**config.mk**
```make
export PLATFORM = ihp-sg13g2
export DESIGN_NAME = stride_decimator_2d
export DESIGN_NICKNAME = d
export VERILOG_FILES = /design/src/rtl/stride_decimator_2d.sv
export SDC_FILE = /design/constraint.sdc
export NUM_CORES = 1
export LEC_CHECK = 0
export ABC_CLOCK_PERIOD_IN_PS = 3400
export BUFFER_PORTS_ARGS = -buffer_cell sg13g2_buf_2
export CAP_MARGIN = 15
export CORE_AREA = 18 18 111 114
export CTS_CLUSTER_SIZE = 8
export DETAILED_ROUTE_END_ITERATION = 6
export DIE_AREA = 0 0 129 132
export PLACE_DENSITY = 0.83
export SYNTH_ARGS = -nofsm -noshare
export SYNTH_HDL_FRONTEND = slang
export SYNTH_SLANG_ARGS = --single-unit
```
**constraint.sdc**
```tcl
create_clock -name clk -period 3.4 [get_ports clk]
set_clock_uncertainty 0.15 [all_clocks]
set_input_delay 0.17 -clock clk [delete_from_list [all_inputs] [get_ports clk]]
set_output_delay 0.17 -clock clk [all_outputs]
set_load 0.1 [all_outputs]
```
**src/rtl/stride_decimator_2d.sv**
```systemverilog
// Streaming 2-D spatial stride for a raster-order, channel-interleaved pixel stream.
// Keeps pixels on stride-aligned rows/columns and flags the end of each output row and frame.
module stride_decimator_2d #(
    parameter int IMG_WIDTH  = 299,
    parameter int IMG_HEIGHT = 299,
    parameter int STRIDE_W   = 2,
    parameter int STRIDE_H   = 2,
    parameter int CHANNELS   = 1,
    parameter int DATA_WIDTH = 32
) (
    input  logic                  clk,
    input  logic                  rst,
    input  logic [DATA_WIDTH-1:0] Data_In,
    input  logic                  Valid_In,
    output logic [DATA_WIDTH-1:0] Data_Out,
    output logic                  Valid_Out,
    output logic                  Row_Last,
    output logic                  Frame_Done
);

    localparam int CH_W  = (CHANNELS   > 1) ? $clog2(CHANNELS)   : 1;
    localparam int COL_W = (IMG_WIDTH  > 1) ? $clog2(IMG_WIDTH)  : 1;
    localparam int ROW_W = (IMG_HEIGHT > 1) ? $clog2(IMG_HEIGHT) : 1;
    localparam int CPH_W = (STRIDE_W   > 1) ? $clog2(STRIDE_W)   : 1;
    localparam int RPH_W = (STRIDE_H   > 1) ? $clog2(STRIDE_H)   : 1;

    localparam int OUT_W = (IMG_WIDTH  + STRIDE_W - 1) / STRIDE_W;
    localparam int OUT_H = (IMG_HEIGHT + STRIDE_H - 1) / STRIDE_H;

    localparam logic [CH_W-1:0]  CH_END       = CH_W'(CHANNELS - 1);
    localparam logic [COL_W-1:0] COL_END      = COL_W'(IMG_WIDTH - 1);
    localparam logic [ROW_W-1:0] ROW_END      = ROW_W'(IMG_HEIGHT - 1);
    localparam logic [CPH_W-1:0] CPH_END      = CPH_W'(STRIDE_W - 1);
    localparam logic [RPH_W-1:0] RPH_END      = RPH_W'(STRIDE_H - 1);
    // Last column/row that survives decimation; the remainder of a partial stride group is dropped.
    localparam logic [COL_W-1:0] COL_KEEP_END = COL_W'((OUT_W - 1) * STRIDE_W);
    localparam logic [ROW_W-1:0] ROW_KEEP_END = ROW_W'((OUT_H - 1) * STRIDE_H);

    logic [CH_W-1:0]  ch_cnt;
    logic [COL_W-1:0] col_cnt;
    logic [ROW_W-1:0] row_cnt;
    logic [CPH_W-1:0] col_ph;
    logic [RPH_W-1:0] row_ph;

    logic ch_wrap;
    logic col_wrap;
    logic row_wrap;
    logic keep;
    logic take;
    logic row_end_hit;

    logic [DATA_WIDTH-1:0] data_p1;
    logic                  vld_p1;
    logic                  row_last_p1;
    logic                  frame_done_p1;

    assign ch_wrap     = (ch_cnt == CH_END);
    assign col_wrap    = (col_cnt == COL_END);
    assign row_wrap    = (row_cnt == ROW_END);
    assign keep        = (col_ph == '0) && (row_ph == '0);
    assign take        = Valid_In && keep;
    assign row_end_hit = take && ch_wrap && (col_cnt == COL_KEEP_END);

    // Stage p0: position counters, advanced only by accepted words
    always_ff @(posedge clk or negedge rst) begin
        if (!rst) begin
            ch_cnt  <= '0;
            col_cnt <= '0;
            row_cnt <= '0;
            col_ph  <= '0;
            row_ph  <= '0;
        end else if (Valid_In) begin
            if (!ch_wrap) begin
                ch_cnt <= ch_cnt + CH_W'(1);
            end else begin
                ch_cnt <= '0;
                if (!col_wrap) begin
                    col_cnt <= col_cnt + COL_W'(1);
                    col_ph  <= (col_ph == CPH_END) ? '0 : col_ph + CPH_W'(1);
                end else begin
                    col_cnt <= '0;
                    col_ph  <= '0;
                    if (!row_wrap) begin
                        row_cnt <= row_cnt + ROW_W'(1);
                        row_ph  <= (row_ph == RPH_END) ? '0 : row_ph + RPH_W'(1);
                    end else begin
                        row_cnt <= '0;
                        row_ph  <= '0;
                    end
                end
            end
        end
    end

    // Stage p1: registered output word and its framing flags
    always_ff @(posedge clk or negedge rst) begin
        if (!rst) begin
            data_p1       <= '0;
            vld_p1        <= 1'b0;
            row_last_p1   <= 1'b0;
            frame_done_p1 <= 1'b0;
        end else begin
            vld_p1        <= take;
            row_last_p1   <= row_end_hit;
            frame_done_p1 <= row_end_hit && (row_cnt == ROW_KEEP_END);
            if (take) begin
                data_p1 <= Data_In;
            end
        end
    end

    assign Data_Out   = data_p1;
    assign Valid_Out  = vld_p1;
    assign Row_Last   = row_last_p1;
    assign Frame_Done = frame_done_p1;

endmodule

```
==> reports/metrics.cfg, run 1 <==
[outcome]
status = complete, no violations

[drt]
drt_iter0_drc = 169
drc = 0
wl_per_cell_um = 32.52
vias_per_cell = 6.282
vias = 1891
wl_metal3_um = 4304
finalWirelength_um = 9789
final_antenna_net_count = 0
routed-wl-metal4_um = 377
wl_metal2_um = 5107
first_pass_iters = 4

[synth]
synth_compound_area_share_pct = 4.064
yosys_warnings = 1
syn_area_per_cell_um2 = 23.30
ys_types = 27
synthTopCellsByArea = dfrbpq_1 (64%), mux2_1 (14%), o21ai_1 (3.0%)
syn-instance-count = 180
synth_xor_area_share_pct = 3.114
yosys.area.top_type = dfrbpq_1
synth_area_um2 = 4195
synth_mux_area_share_pct = 13.84
synth_comb_area_leader = multiplexers
synthSimpleGateAreaFrac_pct = 13.24
ys_ff_latch = 55
synth-seq-area-share_pct = 64.23
synth_fp_nets = 215
synth_top_area_share_pct = 64.23

[worst_setup_path]
critPathBufInv = 6
cp.arrival_ns = 1.59
start_kind = primary input
criticalPathCategory = primary input to async pin
critPathMostFrequentCell = buf_1
r2r_start = col_cnt[2]
slowest_delay_ns = 0.36
reg2reg_slack_ns = 1.92
r2r_cells = 6
critPathMaxFanout = 8
cp_cell_sequence = dlygate4sd3_1 > buf_2 > buf_1 > buf_1 > buf_1 > buf_1
crit_path_top_delay_cell = dlygate4sd3_1
cp-end-kind = async pin
crit_family = buffers and inverters
regToRegEndpoint = row_cnt[8]
cp.required_ns = 3.31

[pwr]
p_total_mw = 2.201
peakVddDrop_v = 0.002436
p_leak_nw = 249.0
power_density_nw_per_um2 = 396.6

[die]
dieArea_um2 = 17030
fp-row-count = 25
n_tap_cell = 0
initial_core_util_pct = 47.92
chipWidth_um = 129
core_area_um2 = 8754
die_h_um = 132
io_pins = 70

[layout]
design_area_um2 = 5548
antenna_cells = 0
fin_cells = 301
syn2layout_area_growth_pct = 32.27
drive_above_1_share_pct = 27.57
final_common_cell = buf_2
layout.nets = 337
most-common-layout-cells = buf_2 (69), dfrbpq_1 (55), dlygate4sd3_1 (33), mux2_1 (32), o21ai_1 (14)
fillers = 383
final_util_pct = 63.38

[grt]
grt_pass1_wl_um = 14010
grt_max_degree = 9
metal3_usage_pct = 11.41
busiest_layer = Metal2
antenna_found_initial = 0
grt_pass1_vias = 1896
metal4_usage_pct = 0.2430
grt_usage_pct = 7.664
gr-usage-metal2_pct = 19.87
gr-total-overflow = 0

[timing]
finalHoldViolCount = 0
fin_hold_ws_ns = 0.04617
slew_headroom_pct = 88.50
timing.final.crit_share_pct = 49.30
report.final.slew_viol_count = 0
fin_tns_setup_ns = 0
tightest_slew_ns = 0.2884
fmax_mhz = 596.6
period_needed_ns = 1.676
drv_fanout = 0
setup_slack_ns = 1.724
rsz0062_at_grt = false
setup_viol = 0

[clock_network]
clockBufferDepth = 2
clock_latency_ns = 0.23
cts.sink_count = 55
cts_tree = done
cts-root-buf = buf_4
cts_max_level = 3
cts_buffers = 9
clkSlewWorstSetupHoldPaths_ns = 0.05
cts.repair.resized = 0

[worst_hold_path]
hold-path-endpoint = col_ph
holdCritPathClass = primary input to register
holdPathStages = 3
hp-start = Valid_In

[placement]
placed_area_um2 = 4873
dpl.hpwl_um = 6193
dp.cells = 258
dp_slack_ns = 1.948
portBuffers = 69
gp_congestion = 0.4451

[flow_run]
cap_violations = 0

state kept, by name, summed over array words and instances (netlist names):
name        flops
row_ph          1
Row_Last        1
Frame_Done      1
row_cnt         9
col_cnt         9
Data_Out       32
col_ph          1
Valid_Out       1
repair_timing:
item / in CTS / in global routing
endpoints found under the hold margin: 32 / 2
hold buffers: 31 / 2
setup buffers: 0 / 0
routing by layer:
layer	vias up	part of all wire, %
Metal2	915	52
Metal3	60	44
Metal5	-	0
Metal1	916	-
Metal4	0	3.9
worst max-delay path by stage:
stage,to,depth (start not counted),from
2_1_floorplan,row_cnt[6],6,col_cnt[2]
3_5_place_dp,row_cnt[8],6,col_cnt[0]
4_1_cts,Data_Out[24],6,rst
3_3_place_gp,Data_Out[18],5,Valid_In
5_1_grt,Valid_Out,6,rst
6_report,Data_Out[29],6,rst
cells in the mapped netlist (all sizes together):
master,n
nand4,3
nor2,8
buf,4
mux2,32
a21oi,1
a21o,1
and4,2
inv,4
nand3,6
and3,2
nand2,13
nand2b,10
a22oi,2
and2,1
xor2,2
nor4,4
nor3,5
or2,3
xnor2,7
nand3b,1
o21ai,14
dfrbpq,55
area by class of cell:
type                       instances  area [um^2]  share of cell area [%]
sequential                        55         2694                   48.56
multi-input combinational        117         1437                   25.90
timing repair buffer             115         1259                   22.69
clock buffer                       9        130.6                   2.354
inverter                           4        21.77                  0.3924
clock inverter                     1        5.443                 0.09810
power by group:
| part | total, mW | internal [mW] | switching, mW |
|---|---|---|---|
| logic | 0.787 | 0.206 | 0.580 |
| clock network | 0.239 | 0.0988 | 0.140 |
| registers | 1.18 | 1.09 | 0.0839 |
worst min-delay path, cell delays in order:
cell,delay (ns)
buf_2,0.10
nand2_1,0.07
o21ai_1,0.06
cells by family (layout without fill, tap and decap cells):
family                    after synthesis  in the layout
muxes                                  32             32
AOI/OAI and AO/OA                      18             18
buffers and inverters                   8            129
and+or+nand+nor                        58             58
xor gates and xnor gates                9              9
DFF                                    55             55
Power figures use the tool's default switching activity.
==> run 2, diff against run 1 <==
--- a/config.mk
+++ b/config.mk
@@ -5,7 +5,7 @@
 export SDC_FILE = /design/constraint.sdc
 export NUM_CORES = 1
 export LEC_CHECK = 0
-export ABC_CLOCK_PERIOD_IN_PS = 3400
+export ABC_CLOCK_PERIOD_IN_PS = 1550
 export BUFFER_PORTS_ARGS = -buffer_cell sg13g2_buf_2
 export CAP_MARGIN = 15
 export CORE_AREA = 18 18 111 114
==> constraint.sdc (replaced) <==
create_clock -name clk -period 1.55 [get_ports clk]
set_clock_uncertainty 0.15 [all_clocks]
set_input_delay 0.0775 -clock clk [delete_from_list [all_inputs] [get_ports clk]]
set_output_delay 0.0775 -clock clk [all_outputs]
set_load 0.1 [all_outputs]
==> reports/metrics.cfg, run 2 (synthesized netlist as in run 1, its figures left out) <==
[outcome]
status = complete, no violations

[grt]
grt_pass1_vias = 1896
gr-total-overflow = 0
grt_max_degree = 9
antenna_found_initial = 0
grt_usage_pct = 7.183
grt_pass1_wl_um = 13410

[timing]
tightest_slew_ns = 0.2706
slew_headroom_pct = 89.21
finalHoldViolCount = 0
fmax_mhz = 703.8
drv_fanout = 0
fin_tns_setup_ns = 0
report.final.slew_viol_count = 0
setup_viol = 0
period_needed_ns = 1.421
timing.final.crit_share_pct = 91.67
rsz0062_at_grt = false

[drt]
finalWirelength_um = 8862
wl_metal3_um = 4176
vias_per_cell = 6.007
routed-wl-metal4_um = 204
vias = 1832
wl_metal2_um = 4475
top_layer_used = Metal5
drt_iter0_drc = 119
first_pass_iters = 4
final_antenna_net_count = 0
drc = 0
wl_per_cell_um = 29.06

[worst_setup_path]
r2r_start = col_cnt[2]
crit_path_top_delay_cell = nand3_1
criticalPathCategory = register to register
r2r_cells = 6
cp.required_ns = 1.50
reg2reg_slack_ns = 0.13
critPathMostFrequentCell = o21ai_1
critPathBufInv = 1
critPathMaxFanout = 7
cp.arrival_ns = 1.37
regToRegEndpoint = row_cnt[3]
crit_family = simple AND/OR/NAND/NOR gates
cp_cell_sequence = nand2b_1 > nor4_2 > nand3_1 > buf_1 > o21ai_1 > o21ai_1
slowest_delay_ns = 0.28
cp-end-kind = register
start_kind = register

[flow_run]
cap_violations = 0

[die]
initial_core_util_pct = 47.92
n_tap_cell = 0
die_h_um = 132
fp-row-count = 25
io_pins = 70
dieArea_um2 = 17030
chipWidth_um = 129
core_area_um2 = 8754

[layout]
most-common-layout-cells = buf_2 (71), dfrbpq_1 (55), dlygate4sd3_1 (34), mux2_1 (32), o21ai_1 (14)
largest_reg_flops = 32
antenna_cells = 0
multi_input_area_um2 = 1437
layout.nets = 341
final_common_cell = buf_2
fillers = 381
final_util_pct = 64.04
syn2layout_area_growth_pct = 33.65
register_area_um2 = 2694
design_area_um2 = 5607
drive_above_1_share_pct = 28.20

[clock_network]
cts-root-buf = buf_4
cts.repair.resized = 0
cts_buffers = 9
cts_setup_buffers = 0
cts_tree = done
clkSlewWorstSetupHoldPaths_ns = 0.05
clockBufferDepth = 2
cts.sink_count = 55
clock_latency_ns = 0.23
cts_max_level = 3

[worst_hold_path]
hp-start = col_cnt[4]
holdPathStages = 1
holdCritPathClass = register to register
hold-path-endpoint = col_cnt[4]

[pwr]
p_leak_nw = 247.7
power_density_nw_per_um2 = 854.1
peakVddDrop_v = 0.008929

[placement]
dpl.hpwl_um = 5468
placed_area_um2 = 4915
gp_congestion = 0.4460
portBuffers = 69

## run 2: cell type report
cell class                 instances  area share, %
clock buffer                       9          2.330
sequential                        55          48.06
multi-input combinational        117          25.63
timing repair buffer             119          23.50
inverter                           4         0.3883
clock inverter                     1        0.09709
## run 2: worst max-delay path by stage
stage                from          to  slack [ns]  depth (start not counted)
6_report       col_cnt[2]  row_cnt[3]        0.13                          6
5_1_grt        col_cnt[2]  row_cnt[3]        0.03                          6
4_1_cts        col_cnt[2]  row_cnt[5]        0.14                          6
3_5_place_dp   col_cnt[2]  row_cnt[5]        0.15                          6
3_3_place_gp   col_cnt[0]  row_cnt[3]        0.21                          6
2_1_floorplan  col_cnt[2]  row_cnt[6]        0.31                          6
## run 2: where the power goes
part / internal, mW / total (mW) / switching, mW
clock network: 0.216 / 0.509 / 0.292
registers: 2.39 / 2.56 / 0.165
logic: 0.464 / 1.72 / 1.26
total: 3.08 / 4.79 / 1.71
## run 2: metal layers
metal	vias up	global-route usage, %
Metal5	-	0
Metal4	2	0.1890
Metal2	869	17.33
Metal3	34	11.75
Metal1	927	-
## run 2: repair_timing
item / CTS / global route
setup endpoints to repair: 0 / 0
hold buffers: 34 / 0
endpoints found under the hold margin: 44 / 0
## run 2: per-stage QoR
step	setup WS (ns)	instances	hold WS, ns	power (mW)
6_report	0.1292	305	0.1501	4.788
5_1_grt	0.02739	305	0.1695	4.936
4_1_cts	0.1382	305	0.1569	4.756
3_5_place_dp	0.1484	261	0.1171	4.210
3_3_place_gp	0.2119	261	0.1156	4.198
2_1_floorplan	0.3148	180	0.02451	3.842
==> run 3, diff against run 2 <==
--- a/config.mk
+++ b/config.mk
@@ -12,6 +12,7 @@
 export CTS_CLUSTER_SIZE = 8
 export DETAILED_ROUTE_END_ITERATION = 6
 export DIE_AREA = 0 0 129 132
+export MAX_ROUTING_LAYER = Metal4
 export PLACE_DENSITY = 0.83
 export SYNTH_ARGS = -nofsm -noshare
 export SYNTH_HDL_FRONTEND = slang
==> reports/metrics.cfg, run 3 (synthesized netlist as in run 1, its figures left out) <==
[outcome]
status = complete, no violations

[placement]
gp_congestion = 0.5460
dpl.hpwl_um = 5468
dp_slack_ns = 0.1484
portBuffers = 69

[worst_setup_path]
start_kind = register
critPathMaxFanout = 7
r2r_start = col_cnt[2]
setup.worst_path.start = col_cnt[2]
cp.arrival_ns = 1.37
cp-end-kind = register
cp.required_ns = 1.50
criticalPathCategory = register to register

[grt]
grt_usage_pct = 9.923
antenna_found_initial = 0
grt_pass1_wl_um = 13480
gr-total-overflow = 0
grt_pass1_vias = 1905
grt_max_degree = 9

[clock_network]
clockBufferDepth = 2
cts_max_level = 3
clock_latency_ns = 0.22
cts.repair.resized = 0
cts_setup_buffers = 0
cts_tree = done
cts-root-buf = buf_4
clkSlewWorstSetupHoldPaths_ns = 0.05
cts_hold_buffers = 34
cts.sink_count = 55
cts_buffers = 9

[layout]
final_util_pct = 64.04
largest_reg_flops = 32
layout.nets = 341
fillers = 381
syn2layout_area_growth_pct = 33.65
drive_above_1_share_pct = 28.20
most-common-layout-cells = buf_2 (71), dfrbpq_1 (55), dlygate4sd3_1 (34), mux2_1 (32), o21ai_1 (14)
final_common_cell = buf_2
antenna_cells = 0

[die]
initial_core_util_pct = 47.92
chipWidth_um = 129
io_pins = 70
n_tap_cell = 0
dieArea_um2 = 17030
core_area_um2 = 8754
fp-row-count = 25
die_h_um = 132

[flow_run]
cap_violations = 0

[worst_hold_path]
hp-start = col_cnt[4]
holdCritPathClass = register to register

[timing]
drv_fanout = 0
fin_hold_ws_ns = 0.1501
timing.final.crit_share_pct = 91.17
tightest_slew_ns = 0.2652
report.final.slew_viol_count = 0
setup_slack_ns = 0.1369
rsz0062_at_grt = false
period_needed_ns = 1.413
setup_viol = 0
fin_tns_setup_ns = 0
slew_headroom_pct = 89.42
fmax_mhz = 707.6
finalHoldViolCount = 0

[drt]
vias_per_cell = 6.010
finalWirelength_um = 8832
wl_metal2_um = 4488
drc = 0
routed-wl-metal4_um = 216
final_antenna_net_count = 0
wl_metal3_um = 4126
wl_per_cell_um = 28.96
first_pass_iters = 4
drt_iter0_drc = 122
vias = 1833

[pwr]
power_density_nw_per_um2 = 853.4
peakVddDrop_v = 0.008977
p_leak_nw = 247.7

run 3: cell counts in the layout (fill, tap and decap cells not counted):
Identical to the previous run, type by type.
run 3: final timing paths:
path	endpoint	slack [ns]	cells after the start
max in group asynchronous	col_cnt[3]	0.48	4
min reg2reg	col_cnt[4]	0.15	1
max	row_cnt[3]	0.14	6
max reg2reg	row_cnt[3]	0.14	6
min in group asynchronous	Data_Out[20]	0.31	2
min	col_cnt[4]	0.15	1
run 3: per-stage QoR:
| stage | power, mW | cell area [um^2] | cells |
|---|---|---|---|
| after global placement | 4.198 | 4915 | 261 |
| after CTS | 4.756 | 5607 | 305 |
| final | 4.785 | 5607 | 305 |
| after floorplan | 3.842 | 4195 | 180 |
| after global routing | 4.937 | 5607 | 305 |
| after detailed placement | 4.210 | 4915 | 261 |
run 3: routing by layer:
metal | up-vias | part of all wire, % | GRT usage, %
Metal5 | - | 0 | -
Metal2 | 865 | 51 | 17.47
Metal4 | 0 | 2.4 | 0.1890
Metal1 | 928 | - | -
Metal3 | 40 | 47 | 11.66
run 3: layout make-up:
| type | instances | area, um^2 | area share, % |
|---|---|---|---|
| sequential | 55 | 2694 | 48.06 |
| multi-input combinational | 117 | 1437 | 25.63 |
| timing repair buffer | 119 | 1317 | 23.50 |
| clock buffer | 9 | 130.6 | 2.330 |
| inverter | 4 | 21.77 | 0.3883 |
| clock inverter | 1 | 5.443 | 0.09709 |
run 3: critical path, cell delays in order (launching register included):
cell and delay [ns]:
dfrbpq_1 0.23, nand2b_1 0.12, nor4_2 0.17, nand3_1 0.27, buf_1 0.17, o21ai_1 0.11, o21ai_1 0.07
run 3: power by group:
group	total (mW)	internal (mW)	switching (mW)
logic	1.72	0.464	1.26
registers	2.56	2.39	0.164
clock network	0.505	0.216	0.289
